File: src/rtl/bnn_pkg.sv
// Shared types and width helpers for the sequential BNN classifier.
// No ports: state enum plus constant functions used for sizing.
package bnn_pkg;

  typedef enum logic [1:0] {
    ST_IDLE,
    ST_L1,
    ST_L2,
    ST_DONE
  } state_t;

  function automatic int sum_width(
    input int fbits,
    input int fcnt
  );
    return fbits + $clog2(fcnt) + 1;
  endfunction

  function automatic int score_width(
    input int hcnt
  );
    return $clog2(hcnt + 1);
  endfunction

  function automatic int group_count(
    input int hcnt,
    input int npar
  );
    return hcnt / npar;
  endfunction

  function automatic int idx_width(
    input int n
  );
    return (n > 1) ? $clog2(n) : 1;
  endfunction

endpackage

File: src/rtl/bnn_l1_neuron.sv
// One layer-1 binary neuron: signed +/-feature sum and its sign bit.
// Ports: i_features (packed features), i_weights (1=+1), o_act (sum>=0).
module bnn_l1_neuron
  import bnn_pkg::*;
#(
  parameter int FEAT_CNT  = 16,
  parameter int FEAT_BITS = 4
) (
  input  logic [FEAT_CNT*FEAT_BITS-1:0] i_features,
  input  logic [FEAT_CNT-1:0]           i_weights,
  output logic                          o_act
);

  localparam int SW = sum_width(FEAT_BITS, FEAT_CNT);

  logic signed [SW-1:0] w_acc;
  logic signed [SW-1:0] w_f;

  always_comb begin
    w_acc = '0;
    w_f   = '0;
    for (int i = 0; i < FEAT_CNT; i++) begin
      w_f = SW'(i_features[i*FEAT_BITS +: FEAT_BITS]);
      if (i_weights[i])
        w_acc = w_acc + w_f;
      else
        w_acc = w_acc - w_f;
    end
  end

  // A zero sum counts as active.
  assign o_act = ~w_acc[SW-1];

endmodule

File: src/rtl/bnn_seq_classifier.sv
// Time-multiplexed 2-layer BNN: NPAR hidden neurons per cycle, then one
// class per cycle with running argmax. Ports: valid/ready in and out,
// features in, prediction + hidden activation bits out.
module bnn_seq_classifier
  import bnn_pkg::*;
#(
  parameter int FEAT_CNT   = 16,
  parameter int FEAT_BITS  = 4,
  parameter int HIDDEN_CNT = 40,
  parameter int CLASS_CNT  = 10,
  parameter int NPAR       = 8,
  parameter logic [HIDDEN_CNT*FEAT_CNT-1:0]  W0 = '0,
  parameter logic [CLASS_CNT*HIDDEN_CNT-1:0] W1 = '0
) (
  input  logic                          clk,
  input  logic                          rst_n,
  input  logic                          in_valid,
  output logic                          in_ready,
  input  logic [FEAT_CNT*FEAT_BITS-1:0] features,
  output logic                          out_valid,
  input  logic                          out_ready,
  output logic [((CLASS_CNT > 1) ? $clog2(CLASS_CNT) : 1)-1:0] prediction,
  output logic [HIDDEN_CNT-1:0]         hidden
);

  localparam int SCW  = score_width(HIDDEN_CNT);
  localparam int GRPS = group_count(HIDDEN_CNT, NPAR);
  localparam int GW   = idx_width(GRPS);
  localparam int CW   = idx_width(CLASS_CNT);
  localparam logic [GW-1:0] GRP_LAST = GW'(GRPS - 1);
  localparam logic [CW-1:0] CLS_LAST = CW'(CLASS_CNT - 1);

  if (HIDDEN_CNT % NPAR != 0) begin : g_bad_npar
    $error("HIDDEN_CNT must be a multiple of NPAR");
  end

  state_t                        r_state;
  logic [FEAT_CNT*FEAT_BITS-1:0] r_feat;
  logic [GW-1:0]                 r_grp;
  logic [CW-1:0]                 r_cls;
  logic [CW-1:0]                 r_best;
  logic [SCW-1:0]                r_bestscore;
  logic [HIDDEN_CNT-1:0]         r_hidden;
  logic [CW-1:0]                 r_pred;
  logic                          r_in_ready;
  logic                          r_out_valid;

  logic [31:0]               w_w0_base;
  logic [31:0]               w_hbase;
  logic [NPAR*FEAT_CNT-1:0]  w_w0_grp;
  logic [NPAR-1:0]           w_act;
  logic [31:0]               w_w1_base;
  logic [HIDDEN_CNT-1:0]     w_w1_row;
  logic [HIDDEN_CNT-1:0]     w_match;
  logic [SCW-1:0]            w_score;
  logic                      w_upd;
  logic [CW-1:0]             w_best_nxt;

  // Layer 1: W0 rows of the current group feed the NPAR neurons.
  assign w_w0_base = 32'(r_grp) * 32'(NPAR * FEAT_CNT);
  assign w_hbase   = 32'(r_grp) * 32'(NPAR);
  assign w_w0_grp  = W0[w_w0_base +: NPAR*FEAT_CNT];

  for (genvar k = 0; k < NPAR; k++) begin : g_neuron
    bnn_l1_neuron #(
      .FEAT_CNT  (FEAT_CNT),
      .FEAT_BITS (FEAT_BITS)
    ) u_neuron (
      .i_features (r_feat),
      .i_weights  (w_w0_grp[k*FEAT_CNT +: FEAT_CNT]),
      .o_act      (w_act[k])
    );
  end

  // Layer 2: XNOR-popcount against the current class row.
  assign w_w1_base = 32'(r_cls) * 32'(HIDDEN_CNT);
  assign w_w1_row  = W1[w_w1_base +: HIDDEN_CNT];
  assign w_match   = ~(r_hidden ^ w_w1_row);

  always_comb begin
    w_score = '0;
    for (int h = 0; h < HIDDEN_CNT; h++)
      w_score = w_score + SCW'(w_match[h]);
  end

  // Strict compare keeps the lowest index on ties.
  assign w_upd      = (r_cls == '0) || (w_score > r_bestscore);
  assign w_best_nxt = w_upd ? r_cls : r_best;

  always_ff @(posedge clk or negedge rst_n) begin
    if (!rst_n) begin
      r_state     <= ST_IDLE;
      r_feat      <= '0;
      r_grp       <= '0;
      r_cls       <= '0;
      r_best      <= '0;
      r_bestscore <= '0;
      r_hidden    <= '0;
      r_pred      <= '0;
      r_in_ready  <= 1'b1;
      r_out_valid <= 1'b0;
    end else begin
      unique case (r_state)
        ST_IDLE: begin
          if (in_valid) begin
            r_feat     <= features;
            r_grp      <= '0;
            r_in_ready <= 1'b0;
            r_state    <= ST_L1;
          end
        end
        ST_L1: begin
          r_hidden[w_hbase +: NPAR] <= w_act;
          if (r_grp == GRP_LAST) begin
            r_grp       <= '0;
            r_cls       <= '0;
            r_best      <= '0;
            r_bestscore <= '0;
            r_state     <= ST_L2;
          end else begin
            r_grp <= r_grp + GW'(1);
          end
        end
        ST_L2: begin
          if (w_upd) begin
            r_best      <= r_cls;
            r_bestscore <= w_score;
          end
          if (r_cls == CLS_LAST) begin
            r_pred      <= w_best_nxt;
            r_out_valid <= 1'b1;
            r_state     <= ST_DONE;
          end else begin
            r_cls <= r_cls + CW'(1);
          end
        end
        ST_DONE: begin
          if (out_ready) begin
            r_out_valid <= 1'b0;
            r_in_ready  <= 1'b1;
            r_state     <= ST_IDLE;
          end
        end
        default: r_state <= ST_IDLE;
      endcase
    end
  end

  assign in_ready   = r_in_ready;
  assign out_valid  = r_out_valid;
  assign prediction = r_pred;
  assign hidden     = r_hidden;

endmodule

File: config.mk
export PLATFORM = ihp-sg13g2
export DESIGN_NAME = bnn_seq_classifier
export DESIGN_NICKNAME = d
export VERILOG_FILES = /design/src/rtl/bnn_pkg.sv /design/src/rtl/bnn_l1_neuron.sv /design/src/rtl/bnn_seq_classifier.sv
export SDC_FILE = /design/constraint.sdc
export NUM_CORES = 1
export LEC_CHECK = 0
export BUFFER_PORTS_ARGS = -buffer_cell sg13g2_buf_4
export CAP_MARGIN = 20
export CORE_ASPECT_RATIO = 0.6
export CORE_UTILIZATION = 55
export DETAILED_ROUTE_END_ITERATION = 10
export PLACE_DENSITY = 0.8
export SLEW_MARGIN = 20
export SYNTH_ARGS = -nofsm -noshare
export SYNTH_HDL_FRONTEND = slang
export SYNTH_SLANG_ARGS = --single-unit
File: constraint.sdc
create_clock -name clk -period 4.7 [get_ports clk]
set_input_delay 0.235 -clock clk [delete_from_list [all_inputs] [get_ports clk]]
set_output_delay 0.235 -clock clk [all_outputs]
set_load 0.02 [all_outputs]
## Word level (Yosys, flattened, before mapping)

Index checks and enable logic that the tools add are counted.

- Word-level logic and storage cells: 487
- Flip-flop bits (word level): 129
- Input port bits: 68
- ROM bits: 0
- Memories kept: 0
- Bits in latches: 0
- Memory bits (writable): 0

- Bitwise logic cells: 10
- Equal/unequal tests: 11
- Divide/modulo/power cells: 0
- Multipliers: 1
- Shift-type cells: 4
- Magnitude comparators: 1
- Muxes and demuxes: 151
- Add/subtract/negate cells: 283
- Reduce and logical (&&, ||, !) cells: 16

Operators with widths:

| kind | number |
|---|---|
| $mux W9 | 128 |
| $add A9 B5 Y9 | 120 |
| $sub A9 B5 Y9 | 120 |
| $shiftx A640 B11 Y128 const A | 1 |
| $shiftx A400 B11 Y40 const A | 1 |
| $add A6 B1 Y6 | 34 |
| $bwmux W40 | 1 |
| $not A40 Y40 | 1 |
| $shift A8 B34 Y40 const A | 1 |
| $shiftx A8 B34 Y40 | 1 |
| $xor A40 B40 Y40 | 1 |
| $neg A6 Y34 | 1 |
| $pmux W4 S2 | 2 |
| $mux W4 | 3 |
| $mux W6 | 2 |
| $ne A2 B2 Y1 const B | 6 |
| $pmux W6 S2 | 1 |
| $reduce_and A3 Y1 | 4 |
| $mux W2 | 4 |
| $not A1 Y1 | 8 |
| $pmux W2 S4 | 1 |
| $reduce_and A2 Y1 | 4 |
| $reduce_bool A2 Y1 | 4 |
| $mul A4 B3 Y7 const B | 1 |
| other kinds (21) | 27 |

## Depth between registers and ports, before layout

Gate-level depths: netlist of the first run.

- Word-level depth: 47
- Depth in mapped cells: 31
- Depth with buffers taken out: 22

## Modules after synthesis

Synthesis of the first run repeated with hierarchy kept, for this count alone.

- Cells, all modules: 11,286
- Area total of the unflattened synthesis: 121,125.3 µm²

By module, submodules not included:

| module | instances | area an instance (µm²) | cells each |
|---|---|---|---|
| bnn_l1_neuron | 8 | 13,461.3 | 1,318 |
| bnn_seq_classifier | 1 | 13,435.3 | 742 |

## Worst setup path before layout of the first run

OpenSTA, ideal clock, no wires.

- Path type: register to register
- Start point: reg r_feat[8]
- End point: reg r_hidden[15], in the netlist hidden[15]
- Library setup time: 118 ps
- Arrival: 3,839 ps
- Slack: 742 ps
- Data required time: 4,582 ps
- Clock period less this slack: 3,958 ps
- Stages on the path, launching flop included: 29
- Cells stage by stage: dfrbpq_1 buf_8 xnor2_1 xnor2_1 a21oi_1 a221oi_1 buf_2 xnor2_1 xor2_1 buf_8 mux2_1 nor2_1 xnor2_1 and3_1 buf_1 o21ai_1 nand3_1 buf_1 xnor2_1 xnor2_1 xnor2_1 xnor2_1 xor2_1 a21oi_2 nor4_1 o21ai_1 a22oi_1 buf_2 mux2_1

- Longest elaborated chain between the ends: 31
- Elaborated cells between the ends (all ways): 346

RTL lines:

| element | RTL line | text |
|---|---|---|
| start, declared | bnn_seq_classifier.sv:38 | `logic [FEAT_CNT*FEAT_BITS-1:0] r_feat;` |
| start signal, assigned | bnn_seq_classifier.sv:106 | `r_feat <= features;` |
| $sub A9 B5 Y9 / $add A9 B5 Y9 (equally long branches) | bnn_l1_neuron.sv:27, bnn_l1_neuron.sv:25 |  |
| $mux W9 | bnn_l1_neuron.sv:24 | `if (i_weights[i])` |
| $sub A9 B5 Y9 / $add A9 B5 Y9 (equally long branches) | bnn_l1_neuron.sv:27, bnn_l1_neuron.sv:25 |  |
| $mux W9 | bnn_l1_neuron.sv:24 |  |
| $sub A9 B5 Y9 / $add A9 B5 Y9 (equally long branches) | bnn_l1_neuron.sv:27, bnn_l1_neuron.sv:25 |  |
| $mux W9 | bnn_l1_neuron.sv:24 |  |
| $sub A9 B5 Y9 / $add A9 B5 Y9 (equally long branches) | bnn_l1_neuron.sv:27, bnn_l1_neuron.sv:25 |  |
| $mux W9 | bnn_l1_neuron.sv:24 |  |
| [15 not listed] | - |  |
| $mux W9 | bnn_l1_neuron.sv:24 |  |
| $sub A9 B5 Y9 / $add A9 B5 Y9 (equally long branches) | bnn_l1_neuron.sv:27, bnn_l1_neuron.sv:25 |  |
| $mux W9 | bnn_l1_neuron.sv:24 |  |
| $sub A9 B5 Y9 / $add A9 B5 Y9 (equally long branches) | bnn_l1_neuron.sv:27, bnn_l1_neuron.sv:25 |  |
| $mux W9 | bnn_l1_neuron.sv:24 |  |
| $not A1 Y1 | bnn_l1_neuron.sv:32 | `assign o_act = ~w_acc[SW-1];` |
| $shiftx A8 B34 Y40 (*) | bnn_seq_classifier.sv:113 | `r_hidden[w_hbase +: NPAR] <= w_act;` |
| $bwmux W40 (*) | bnn_seq_classifier.sv:113 |  |
| end signal, assigned by index | bnn_seq_classifier.sv:113 |  |
| end, declared | bnn_seq_classifier.sv:43 | `logic [HIDDEN_CNT-1:0] r_hidden;` |

Mark *: on every way between the ends. The rest lies on a longest branch, timed or not.
A chain may end at the register's enable or synchronous reset.

## Worst setup path in the final report of the first run

- Start point: reg r_feat[4]
- End point: reg r_hidden[7], in the netlist hidden[7]

- Longest elaborated chain between the ends: 33
- Elaborated cells between the ends (all ways): 370

RTL lines:

| element | RTL line |
|---|---|
| $sub A9 B5 Y9 / $add A9 B5 Y9 (equally long branches) | bnn_l1_neuron.sv:27, bnn_l1_neuron.sv:25 |
| $mux W9 | bnn_l1_neuron.sv:24 |
| $sub A9 B5 Y9 / $add A9 B5 Y9 (equally long branches) | bnn_l1_neuron.sv:27, bnn_l1_neuron.sv:25 |
| $mux W9 | bnn_l1_neuron.sv:24 |
| $sub A9 B5 Y9 / $add A9 B5 Y9 (equally long branches) | bnn_l1_neuron.sv:27, bnn_l1_neuron.sv:25 |
| $mux W9 | bnn_l1_neuron.sv:24 |
| $sub A9 B5 Y9 / $add A9 B5 Y9 (equally long branches) | bnn_l1_neuron.sv:27, bnn_l1_neuron.sv:25 |
| $mux W9 | bnn_l1_neuron.sv:24 |
| [17 not listed] | - |
| $mux W9 | bnn_l1_neuron.sv:24 |
| $sub A9 B5 Y9 / $add A9 B5 Y9 (equally long branches) | bnn_l1_neuron.sv:27, bnn_l1_neuron.sv:25 |
| $mux W9 | bnn_l1_neuron.sv:24 |
| $sub A9 B5 Y9 / $add A9 B5 Y9 (equally long branches) | bnn_l1_neuron.sv:27, bnn_l1_neuron.sv:25 |
| $mux W9 | bnn_l1_neuron.sv:24 |
| $not A1 Y1 | bnn_l1_neuron.sv:32 |
| $shiftx A8 B34 Y40 (*) | bnn_seq_classifier.sv:113 |
| $bwmux W40 (*) | bnn_seq_classifier.sv:113 |

Marked as above.

==> results of run 1 <==
==> layout by cell type, fill, tap and decap left out <==
master	n
sg13g2_buf_4	114
sg13g2_dfrbpq_1	91
sg13g2_nor3_2	6
sg13g2_o21ai_1	116
sg13g2_a21oi_1	59
sg13g2_buf_16	16
sg13g2_xnor2_1	70
sg13g2_and2_1	26
sg13g2_xor2_1	28
sg13g2_mux2_1	61
sg13g2_nand2_2	1
sg13g2_or3_1	5
sg13g2_a221oi_1	24
sg13g2_nand3_1	48
sg13g2_nand2_1	97
sg13g2_nand3b_1	10
sg13g2_or4_1	3
sg13g2_buf_2	10
sg13g2_inv_1	59
sg13g2_or2_1	12
sg13g2_a22oi_1	26
sg13g2_buf_1	96
sg13g2_a21oi_2	10
sg13g2_nor4_1	21
sg13g2_and3_1	9
sg13g2_nor3_1	52
sg13g2_nor2_1	79
sg13g2_nand4_1	21
sg13g2_a21o_1	23
sg13g2_or3_2	1
sg13g2_nand2b_1	19
sg13g2_and4_1	7
sg13g2_nor2_2	1
sg13g2_nor2b_1	13
sg13g2_nor4_2	2
sg13g2_buf_8	3
==> tightest hold or removal path, delay by kind of cell <==
family | cells | cell delay (ns)
buffers and inverters | 1 | 0.06
and+or+nand+nor | 1 | 0.03
AOI/OAI and AO/OA | 1 | 0.03
==> metal layers <==
layer / share of wire / routed length [um]
Metal3: 0.51 / 16070
Metal2: 0.46 / 14770
Metal5: 0.0013 / 40
Metal4: 0.028 / 899
==> worst paths after layout <==
check | depth (start not counted) | start | to | slack (ns)
min in group asynchronous | 1 | rst_n | prediction[3]$_DFFE_PN0P_ | 0.15
setup reg to reg | 30 | r_feat[4]$_DFFE_PN0P_ | hidden[7]$_DFFE_PN0P_ | 0.23
setup / recovery | 30 | r_feat[4]$_DFFE_PN0P_ | hidden[7]$_DFFE_PN0P_ | 0.23
hold / removal | 3 | features[18] | r_feat[18]$_DFFE_PN0P_ | 0.09
max in group asynchronous | 5 | rst_n | r_feat[1]$_DFFE_PN0P_ | 3.50
hold reg to reg | 2 | r_bestscore[3]$_DFFE_PN0P_ | r_bestscore[3]$_DFFE_PN0P_ | 0.29
==> sequential cells by signal (all words and copies together) (netlist names) <==
register	count
r_grp	3
r_cls	4
out_valid	1
in_ready	1
r_state	2
r_bestscore	3
hidden	5
prediction	4
r_feat	64
r_best	4
==> stage by stage <==
stage | cells | TNS [ns] | hold slack [ns] | util
5_1_grt | 1239 | -0.5505 | 0.06294 | 0.6523
3_5_place_dp | 1177 | -0.001250 | 0.2849 | 0.6070
2_1_floorplan | 1107 | 0 | 0.2655 | -
3_3_place_gp | 1177 | 0 | 0.2774 | 0.6070
4_1_cts | 1207 | 0 | 0.06435 | 0.6389
6_report | 1239 | 0 | 0.08953 | 0.6523
==> area by class of cell <==
cell class,count,area share
multi-input combinational,850,0.5313
timing repair buffer,222,0.1455
sequential,91,0.2606
clock buffer,17,0.04380
inverter,54,0.01718
clock inverter,5,0.001591
==> what timing repair did <==
| action | 4_1_cts | 5_1_grt |
|---|---|---|
| cloned | 0 | 0 |
| setup endpoints to repair | 5 | 5 |
| pin swaps | 4 | 21 |
| resized for setup | 0 | 11 |
| setup buffers | 8 | 32 |
==> kinds of logic (layout without fill, tap and decap cells) <==
family                 Yosys count  count (layout)  share of synthesized area
AND/OR/NAND/NOR                433             433                     0.2631
flip-flops                      91              91                     0.3037
buffers and inverters          166             298                    0.08146
multiplexers                    61              61                    0.07541
XOR/XNOR                        98              98                    0.09692
AO/OA/AOI/OAI                  258             258                     0.1794
==> flow_summary.yaml, run 1 <==
logic_synthesis:
  syn-cell-area_um2: 14680
  synth.yosys.seq_area_share: 0.3037
  synth.cells.most_frequent: "sg13g2_o21ai_1 (116), sg13g2_buf_1 (98), sg13g2_nand2_1 (97)"
  synth_cell_type_count: 34
  ys_ff_latch: 91
  yosys-top-cells-area: "sg13g2_dfrbpq_1 (30%), sg13g2_mux2_1 (7.5%), sg13g2_o21ai_1 (7.2%)"
  post-synth-top-count-cell: "sg13g2_o21ai_1"
  syn-mean-instance-area_um2: 13.26
  number_of_instances_in_the_synthesized_netlist: 1107
  synth_area_leader_cell: "sg13g2_dfrbpq_1"
  synth_top_area_frac: 0.3037
  synth_ff_type: "sg13g2_dfrbpq_1"
  yosys_warnings: 1
  synth.net_count: 1175
cells_and_area:
  area.sequential_um2: 4458
  n_fill_cell: 1325
  area_delta_synth_final_pct: 16.55
  finalInstanceArea_um2: 17110
  nNetsFinal: 1304
  antenna_cells_inserted: 0
  multi_input_area_um2: 9090
  layout-drive-gt1-share: 0.1324
worst_setup_path:
  critPathArrivalTime_ns: 4.65
  timing.critical_path.slowest_cell_delay_ns: 0.27
  critPathTopFamily: "XOR/XNOR gates"
  cp_max_fo: 8
  critical_setup_path_class: "flop to flop"
  critical_path.endpoint_type: "flop"
  critical_path_slowest_stage_cell: "sg13g2_dfrbpq_1"
  crit_top_cell: "sg13g2_xnor2_1"
  startpoint_kind_of_the_worst_setup_timing_path: "flop"
  critPathRequiredTime_ns: 4.88
  path_buf_inv: 8
drt:
  antenna_violating_nets_post_route: 0
  route.vias.total: 8103
  finalWirelength_um: 31790
  drt_wl_cell_um: 25.66
  viasPerCell: 6.540
  first_iter_violations: 649
  drt_pass1_iterations: 5
  drt_drc_violations_left: 0
job:
  max_cap_violations: 0
clocking:
  path_clk_slew_ns: 0.03
  insertion_delay_ns: 0.30
  cts.sink_count: 91
  clk_path_buf_depth: 2
  cts_root_buf: "sg13g2_buf_8"
  cts-hold-fix-buffers: 0
  htreeDepth: 4
  cts_tree: "done"
  numCtsBuffers: 17
placed_design:
  post-dp-hpwl_um: 25190
  count_of_buffers_inserted_at_the_top_level_ports: 113
  place_congestion: 0.5082
  place_ws_ns: -0.001250
  placed_cell_area_um2: 15920
sta:
  final-max-slew-violation-count: 0
  post-route-worst-setup-slack_ns: 0.2268
  maxSlewHeadroom: 0.7761
  min_period_ns: 4.473
  max_slew.worst_pin.slew_ns: 0.5614
  final_setup_violation_count: 0
  timing.fmax_ghz: 0.2236
  final_cycle_share: 0.9518
  finClkSkew_ns: 0.007979
  pins_over_their_fanout_limit: 1
  timing.final.hold_violations: 0
grt:
  vias_in_the_first_global_route: 8176
  global_route.overflow_total: 0
  first_pass_grt_wire_length_um: 50250
  antenna_found_initial: 0
  grt.busiest_layer: "Metal2"
  groute.usage.overall: 0.1047
  gr-usage-metal4: 0.0006717
  grt_use_metal2: 0.2288
  metal3_usage_in_global_routing: 0.1923
  grt_start_max_net_pins: 17
floorplanning:
  floorplan.io_pins: 114
  die_x_um: 245.9
  area_of_the_core_region_um2: 26230
  rows: 33
  die_ar_um2: 39720
  starting_utilization_of_the_core_area: 0.5597
  tapcell.inserted: 0
  die_y_um: 161.5
outcome:
  run_status: "complete, but fails checks"
  violations: "max-fanout violations"
hold_path:
  min-delay-path-class: "primary input to flop"
Power of run 1 is left out: the tool's default activity adds up to more than one toggle a clock period on the data nets, which glitch-free logic cannot reach.
==> run 2: changes to the inputs <==
--- a/config.mk
+++ b/config.mk
@@ -10,7 +10,7 @@
 export CORE_ASPECT_RATIO = 0.6
 export CORE_UTILIZATION = 55
 export DETAILED_ROUTE_END_ITERATION = 10
-export PLACE_DENSITY = 0.8
+export PLACE_DENSITY = 0.77
 export SLEW_MARGIN = 20
 export SYNTH_ARGS = -nofsm -noshare
 export SYNTH_HDL_FRONTEND = slang
==> constraint.sdc (replaced) <==
create_clock -name clk -period 4.6 [get_ports clk]
set_input_delay 0.23 -clock clk [delete_from_list [all_inputs] [get_ports clk]]
set_output_delay 0.23 -clock clk [all_outputs]
set_load 0.02 [all_outputs]
==> flow_summary.yaml, run 2 (synthesized netlist as in run 1, its figures left out) <==
sta:
  finClkSkew_ns: 0.008682
  final-max-slew-violation-count: 0
  timing.final.hold_violations: 0
  max_slew.worst_pin.slew_ns: 0.4781
  pins_over_their_fanout_limit: 1
  min_period_ns: 4.298
  maxSlewHeadroom: 0.8093
  timing.fmax_ghz: 0.2327
  final_cycle_share: 0.9343
  final_setup_violation_count: 0
worst_setup_path:
  critical_path.endpoint_type: "flop"
  startpoint_kind_of_the_worst_setup_timing_path: "flop"
  critPathTopFamily: "compound AO/OA/AOI/OAI gates"
  timing.critical_path.slowest_cell_delay_ns: 0.28
  critical_setup_path_class: "flop to flop"
  cp_max_fo: 7
  path_buf_inv: 5
  ff2ff_path_depth: 26
  worst-r2r-setup-slack_ns: 0.30
  crit_top_cell: "sg13g2_xnor2_1"
  number_of_stages_on_the_worst_setup_path: 26
  critical_path_slowest_stage_cell: "sg13g2_nand4_1"
  critPathArrivalTime_ns: 4.47
  critPathRequiredTime_ns: 4.77
cells_and_area:
  final_cell_mix: "sg13g2_buf_4 (117), sg13g2_o21ai_1 (116), sg13g2_buf_1 (102)"
  layout-drive-gt1-share: 0.1369
  top_register: "r_feat"
  area_delta_synth_final_pct: 17.31
  leading_cell_type_in_the_layout_fill_and_taps_excluded: "sg13g2_buf_4"
  max_reg_flops: 64
  nNetsFinal: 1314
  fin_cells: 1249
  antenna_cells_inserted: 0
hold_path:
  hold_path_depth: 3
  min-delay-path-class: "primary input to flop"
floorplanning:
  starting_utilization_of_the_core_area: 0.5597
  rows: 33
  floorplan.io_pins: 114
  die_ar_um2: 39720
  die_x_um: 245.9
  tapcell.inserted: 0
  die_y_um: 161.5
  area_of_the_core_region_um2: 26230
grt:
  groute.usage.overall: 0.1047
  first_pass_grt_wire_length_um: 50520
  global_route.overflow_total: 0
  antenna_found_initial: 0
  vias_in_the_first_global_route: 8276
  grt_start_max_net_pins: 17
placed_design:
  placed_cells: 1184
  post-dp-hpwl_um: 25620
  place_congestion: 0.5038
  count_of_buffers_inserted_at_the_top_level_ports: 113
outcome:
  violations: "max-fanout violations"
  run_status: "complete, but fails checks"
drt:
  drt_drc_violations_left: 0
  route.vias.total: 8104
  drt_wl_cell_um: 25.60
  finalWirelength_um: 31980
  first_iter_violations: 621
  antenna_violating_nets_post_route: 0
  viasPerCell: 6.488
  drt_pass1_iterations: 5
clocking:
  cts.sink_count: 91
  cts-hold-fix-buffers: 0
  cts_tree: "done"
  htreeDepth: 4
  cts_root_buf: "sg13g2_buf_8"
  numCtsBuffers: 17
  insertion_delay_ns: 0.30
  clk_path_buf_depth: 2
  path_clk_slew_ns: 0.03
job:
  max_cap_violations: 0
run 2: changes by cell type in the layout (fill, tap and decap cells not counted), sizes merged:
cell	previous run	this run
buf	239	249
run 2: path summary, 6_finish.rpt:
path                                                  from                    endpoint
worst max-delay path                 r_feat[4]$_DFFE_PN0P_       hidden[7]$_DFFE_PN0P_
worst min-delay path                          features[37]      r_feat[37]$_DFFE_PN0P_
max in group asynchronous                            rst_n       r_feat[9]$_DFFE_PN0P_
worst max register to register       r_feat[4]$_DFFE_PN0P_       hidden[7]$_DFFE_PN0P_
worst min register to register  r_bestscore[3]$_DFFE_PN0P_  r_bestscore[3]$_DFFE_PN0P_
min in group asynchronous                            rst_n       r_best[3]$_DFFE_PN0P_
run 2: layer usage:
layer	part of all wire	GRT usage	routed length (um)	vias up
Metal4	0.022	0	701	5
Metal1	-	-	-	4185
Metal2	0.47	0.2275	14980	3754
Metal5	0.0021	0	66	-
Metal3	0.51	0.1940	16230	160
run 2: worst register-to-register path, stage delays in order, from the launching register on:
cell and delay, ns:
sg13g2_dfrbpq_1 0.24, sg13g2_xnor2_1 0.16, sg13g2_xnor2_1 0.13, sg13g2_buf_2 0.12, sg13g2_o21ai_1 0.07, sg13g2_a221oi_1 0.21, sg13g2_buf_1 0.13, sg13g2_xnor2_1 0.13
sg13g2_xor2_1 0.18, sg13g2_buf_4 0.15, sg13g2_mux2_1 0.17, sg13g2_nor2_1 0.15, sg13g2_xnor2_1 0.20, sg13g2_and3_2 0.23, sg13g2_o21ai_1 0.13, sg13g2_a21oi_2 0.10
sg13g2_o21ai_1 0.12, sg13g2_buf_1 0.10, sg13g2_buf_1 0.07, sg13g2_a221oi_1 0.27, sg13g2_nand4_1 0.28, sg13g2_nor3_1 0.17, sg13g2_nor4_1 0.10, sg13g2_nand3b_1 0.13
sg13g2_a21o_1 0.13, sg13g2_a22oi_1 0.17, sg13g2_mux2_1 0.14
run 2: final cells by class:
class	count	area, um^2
Clock buffer	17	749.3
Clock inverter	5	27.22
Fill cell	1354	9007
Inverter	54	293.9
Multi-Input combinational cell	850	9105
Sequential cell	91	4458
Timing Repair Buffer	232	2586
run 2: repair_timing:
action | CTS | global route
setup buffers | 6 | 37
setup endpoints to repair | 5 | 5
gates resized for setup | 1 | 16
pin swaps | 5 | 35
run 2: per-stage QoR:
stage / cell area (um^2) / TNS (ns) / util / setup WS [ns] / hold slack, ns
global placement: 15970 / 0 / 0.6089 / 0.02531 / 0.2794
finish: 17220 / 0 / 0.6566 / 0.3023 / 0.09167
CTS: 16810 / 0 / 0.6411 / 0.0007718 / 0.06595
detailed placement: 15970 / -0.4575 / 0.6089 / -0.09824 / 0.2822
floorplan: 14680 / 0 / - / 0.6424 / 0.2655
global route: 17220 / -0.2998 / 0.6566 / -0.06617 / 0.05544
Power of run 2 is left out for the same reason.
==> run 3: changes to the inputs <==
--- a/config.mk
+++ b/config.mk
@@ -10,7 +10,7 @@
 export CORE_ASPECT_RATIO = 0.6
 export CORE_UTILIZATION = 55
 export DETAILED_ROUTE_END_ITERATION = 10
-export PLACE_DENSITY = 0.77
+export PLACE_DENSITY = 0.8
 export SLEW_MARGIN = 20
 export SYNTH_ARGS = -nofsm -noshare
 export SYNTH_HDL_FRONTEND = slang
==> constraint.sdc (replaced) <==
create_clock -name clk -period 3.8 [get_ports clk]
set_input_delay 0.19 -clock clk [delete_from_list [all_inputs] [get_ports clk]]
set_output_delay 0.19 -clock clk [all_outputs]
set_load 0.02 [all_outputs]
==> flow_summary.yaml, run 3 (synthesized netlist as in run 1, its figures left out) <==
sta:
  finClkSkew_ns: 0.003972
  final_cycle_share: 1.157
  final_setup_violation_count: 5
  final-max-slew-violation-count: 0
  timing.final.hold_violations: 0
  max_slew.worst_pin.slew_ns: 0.4952
  min_period_ns: 4.396
  setup_tns_ns: -2.915
  timing.fmax_ghz: 0.2275
  grt_setup_unrepaired: "yes"
  pins_over_their_fanout_limit: 1
  post-route-worst-setup-slack_ns: -0.5958
  maxSlewHeadroom: 0.8025
drt:
  drt_wl_cell_um: 24.63
  viasPerCell: 6.279
  drt_pass1_iterations: 5
  drt_drc_violations_left: 0
  first_iter_violations: 759
  finalWirelength_um: 36160
  antenna_violating_nets_post_route: 0
  route.vias.total: 9217
placed_design:
  count_of_buffers_inserted_at_the_top_level_ports: 113
  place_congestion: 0.5143
  post-dp-hpwl_um: 28160
  placed_cell_area_um2: 17530
  place_ws_ns: -0.4695
worst_setup_path:
  critical_path.endpoint_type: "flop"
  critical_setup_path_class: "flop to flop"
  critical_path_slowest_stage_cell: "sg13g2_or4_1"
  cp_max_fo: 8
  startpoint_kind_of_the_worst_setup_timing_path: "flop"
  path_buf_inv: 10
  timing.critical_path.slowest_cell_delay_ns: 0.22
  critPathTopFamily: "compound AO/OA/AOI/OAI gates"
  critPathRequiredTime_ns: 3.97
  critPathArrivalTime_ns: 4.57
floorplanning:
  rows: 33
  starting_utilization_of_the_core_area: 0.5597
  die_x_um: 245.9
  tapcell.inserted: 0
  die_ar_um2: 39720
  area_of_the_core_region_um2: 26230
  die_y_um: 161.5
  floorplan.io_pins: 114
clocking:
  htreeDepth: 4
  insertion_delay_ns: 0.30
  numCtsBuffers: 17
  path_clk_slew_ns: 0.03
  cts-hold-fix-buffers: 0
  cts_tree: "done"
  cts.sink_count: 91
  cts_root_buf: "sg13g2_buf_8"
  clk_path_buf_depth: 2
outcome:
  run_status: "complete, but fails checks"
  violations: "max-fanout violations, negative setup slack"
cells_and_area:
  finalInstanceArea_um2: 18900
  max_reg_flops: 64
  area_delta_synth_final_pct: 28.75
  final_cell_mix: "sg13g2_buf_1 (295), sg13g2_buf_4 (117), sg13g2_o21ai_1 (116)"
  top_register: "r_feat"
  nNetsFinal: 1533
  antenna_cells_inserted: 0
  layout-drive-gt1-share: 0.1424
  leading_cell_type_in_the_layout_fill_and_taps_excluded: "sg13g2_buf_1"
grt:
  first_pass_grt_wire_length_um: 57330
  groute.usage.overall: 0.1192
  antenna_found_initial: 0
  global_route.overflow_total: 0
  vias_in_the_first_global_route: 9211
  grt_start_max_net_pins: 17
hold_path:
  min-delay-path-class: "primary input to flop"
job:
  max_cap_violations: 0
-- run 3: cell count changes in the layout (fill, tap and decap cells not counted), moves of 3 or more --
cell           change
sg13g2_buf_1     +193
sg13g2_buf_2      +26
sg13g2_nor2_2      +3
sg13g2_nor2_1      -3
-- run 3: timing repair --
| item | 4_1_cts | 5_1_grt |
|---|---|---|
| setup buffers | 42 | 19 |
| endpoints found under the setup margin | 5 | 5 |
| gates resized for setup | 24 | 9 |
| pin swaps | 42 | 27 |
-- run 3: tightest hold or removal path, cell delays in order --
cell and delay [ns]:
sg13g2_buf_4 0.06, sg13g2_nand2_1 0.03, sg13g2_o21ai_1 0.04
-- run 3: area by class of cell --
class | instances | area [um^2]
Clock inverter | 5 | 27.22
Fill cell | 1229 | 7327
Multi-Input combinational cell | 850 | 9145
Sequential cell | 91 | 4462
Inverter | 54 | 293.9
Timing Repair Buffer | 451 | 4222
Clock buffer | 17 | 749.3
-- run 3: final timing paths --
path / from / end / slack, ns / cells past startpoint
max: r_feat[4]$_DFFE_PN0P_ / hidden[15]$_DFFE_PN0P_ / -0.60 / 31
min: features[22] / r_feat[22]$_DFFE_PN0P_ / 0.05 / 3
max reg2reg: r_feat[4]$_DFFE_PN0P_ / hidden[15]$_DFFE_PN0P_ / -0.60 / 31
min reg2reg: r_best[0]$_DFFE_PN0P_ / r_best[0]$_DFFE_PN0P_ / 0.29 / 2
max in group asynchronous: rst_n / r_feat[58]$_DFFE_PN0P_ / 2.63 / 5
min in group asynchronous: rst_n / prediction[1]$_DFFE_PN0P_ / 0.30 / 2
-- run 3: metal layers --
metal	GRT usage	vias up	routed length (um)	part of all wire
Metal1	-	4621	-	-
Metal2	0.2728	4208	16850	0.47
Metal3	0.2060	378	17340	0.48
Metal4	0.003358	10	1844	0.051
Metal5	0.001902	-	132	0.0037
-- run 3: stage by stage --
stage	util	hold WS, ns	cells
after global routing	0.7206	0.03369	1468
final	0.7206	0.05078	1468
after global placement	0.6683	0.2740	1385
after detailed placement	0.6683	0.2837	1385
after floorplan	-	0.2655	1107
after CTS	0.7139	0.01359	1449
Power of run 3 is left out for the same reason.
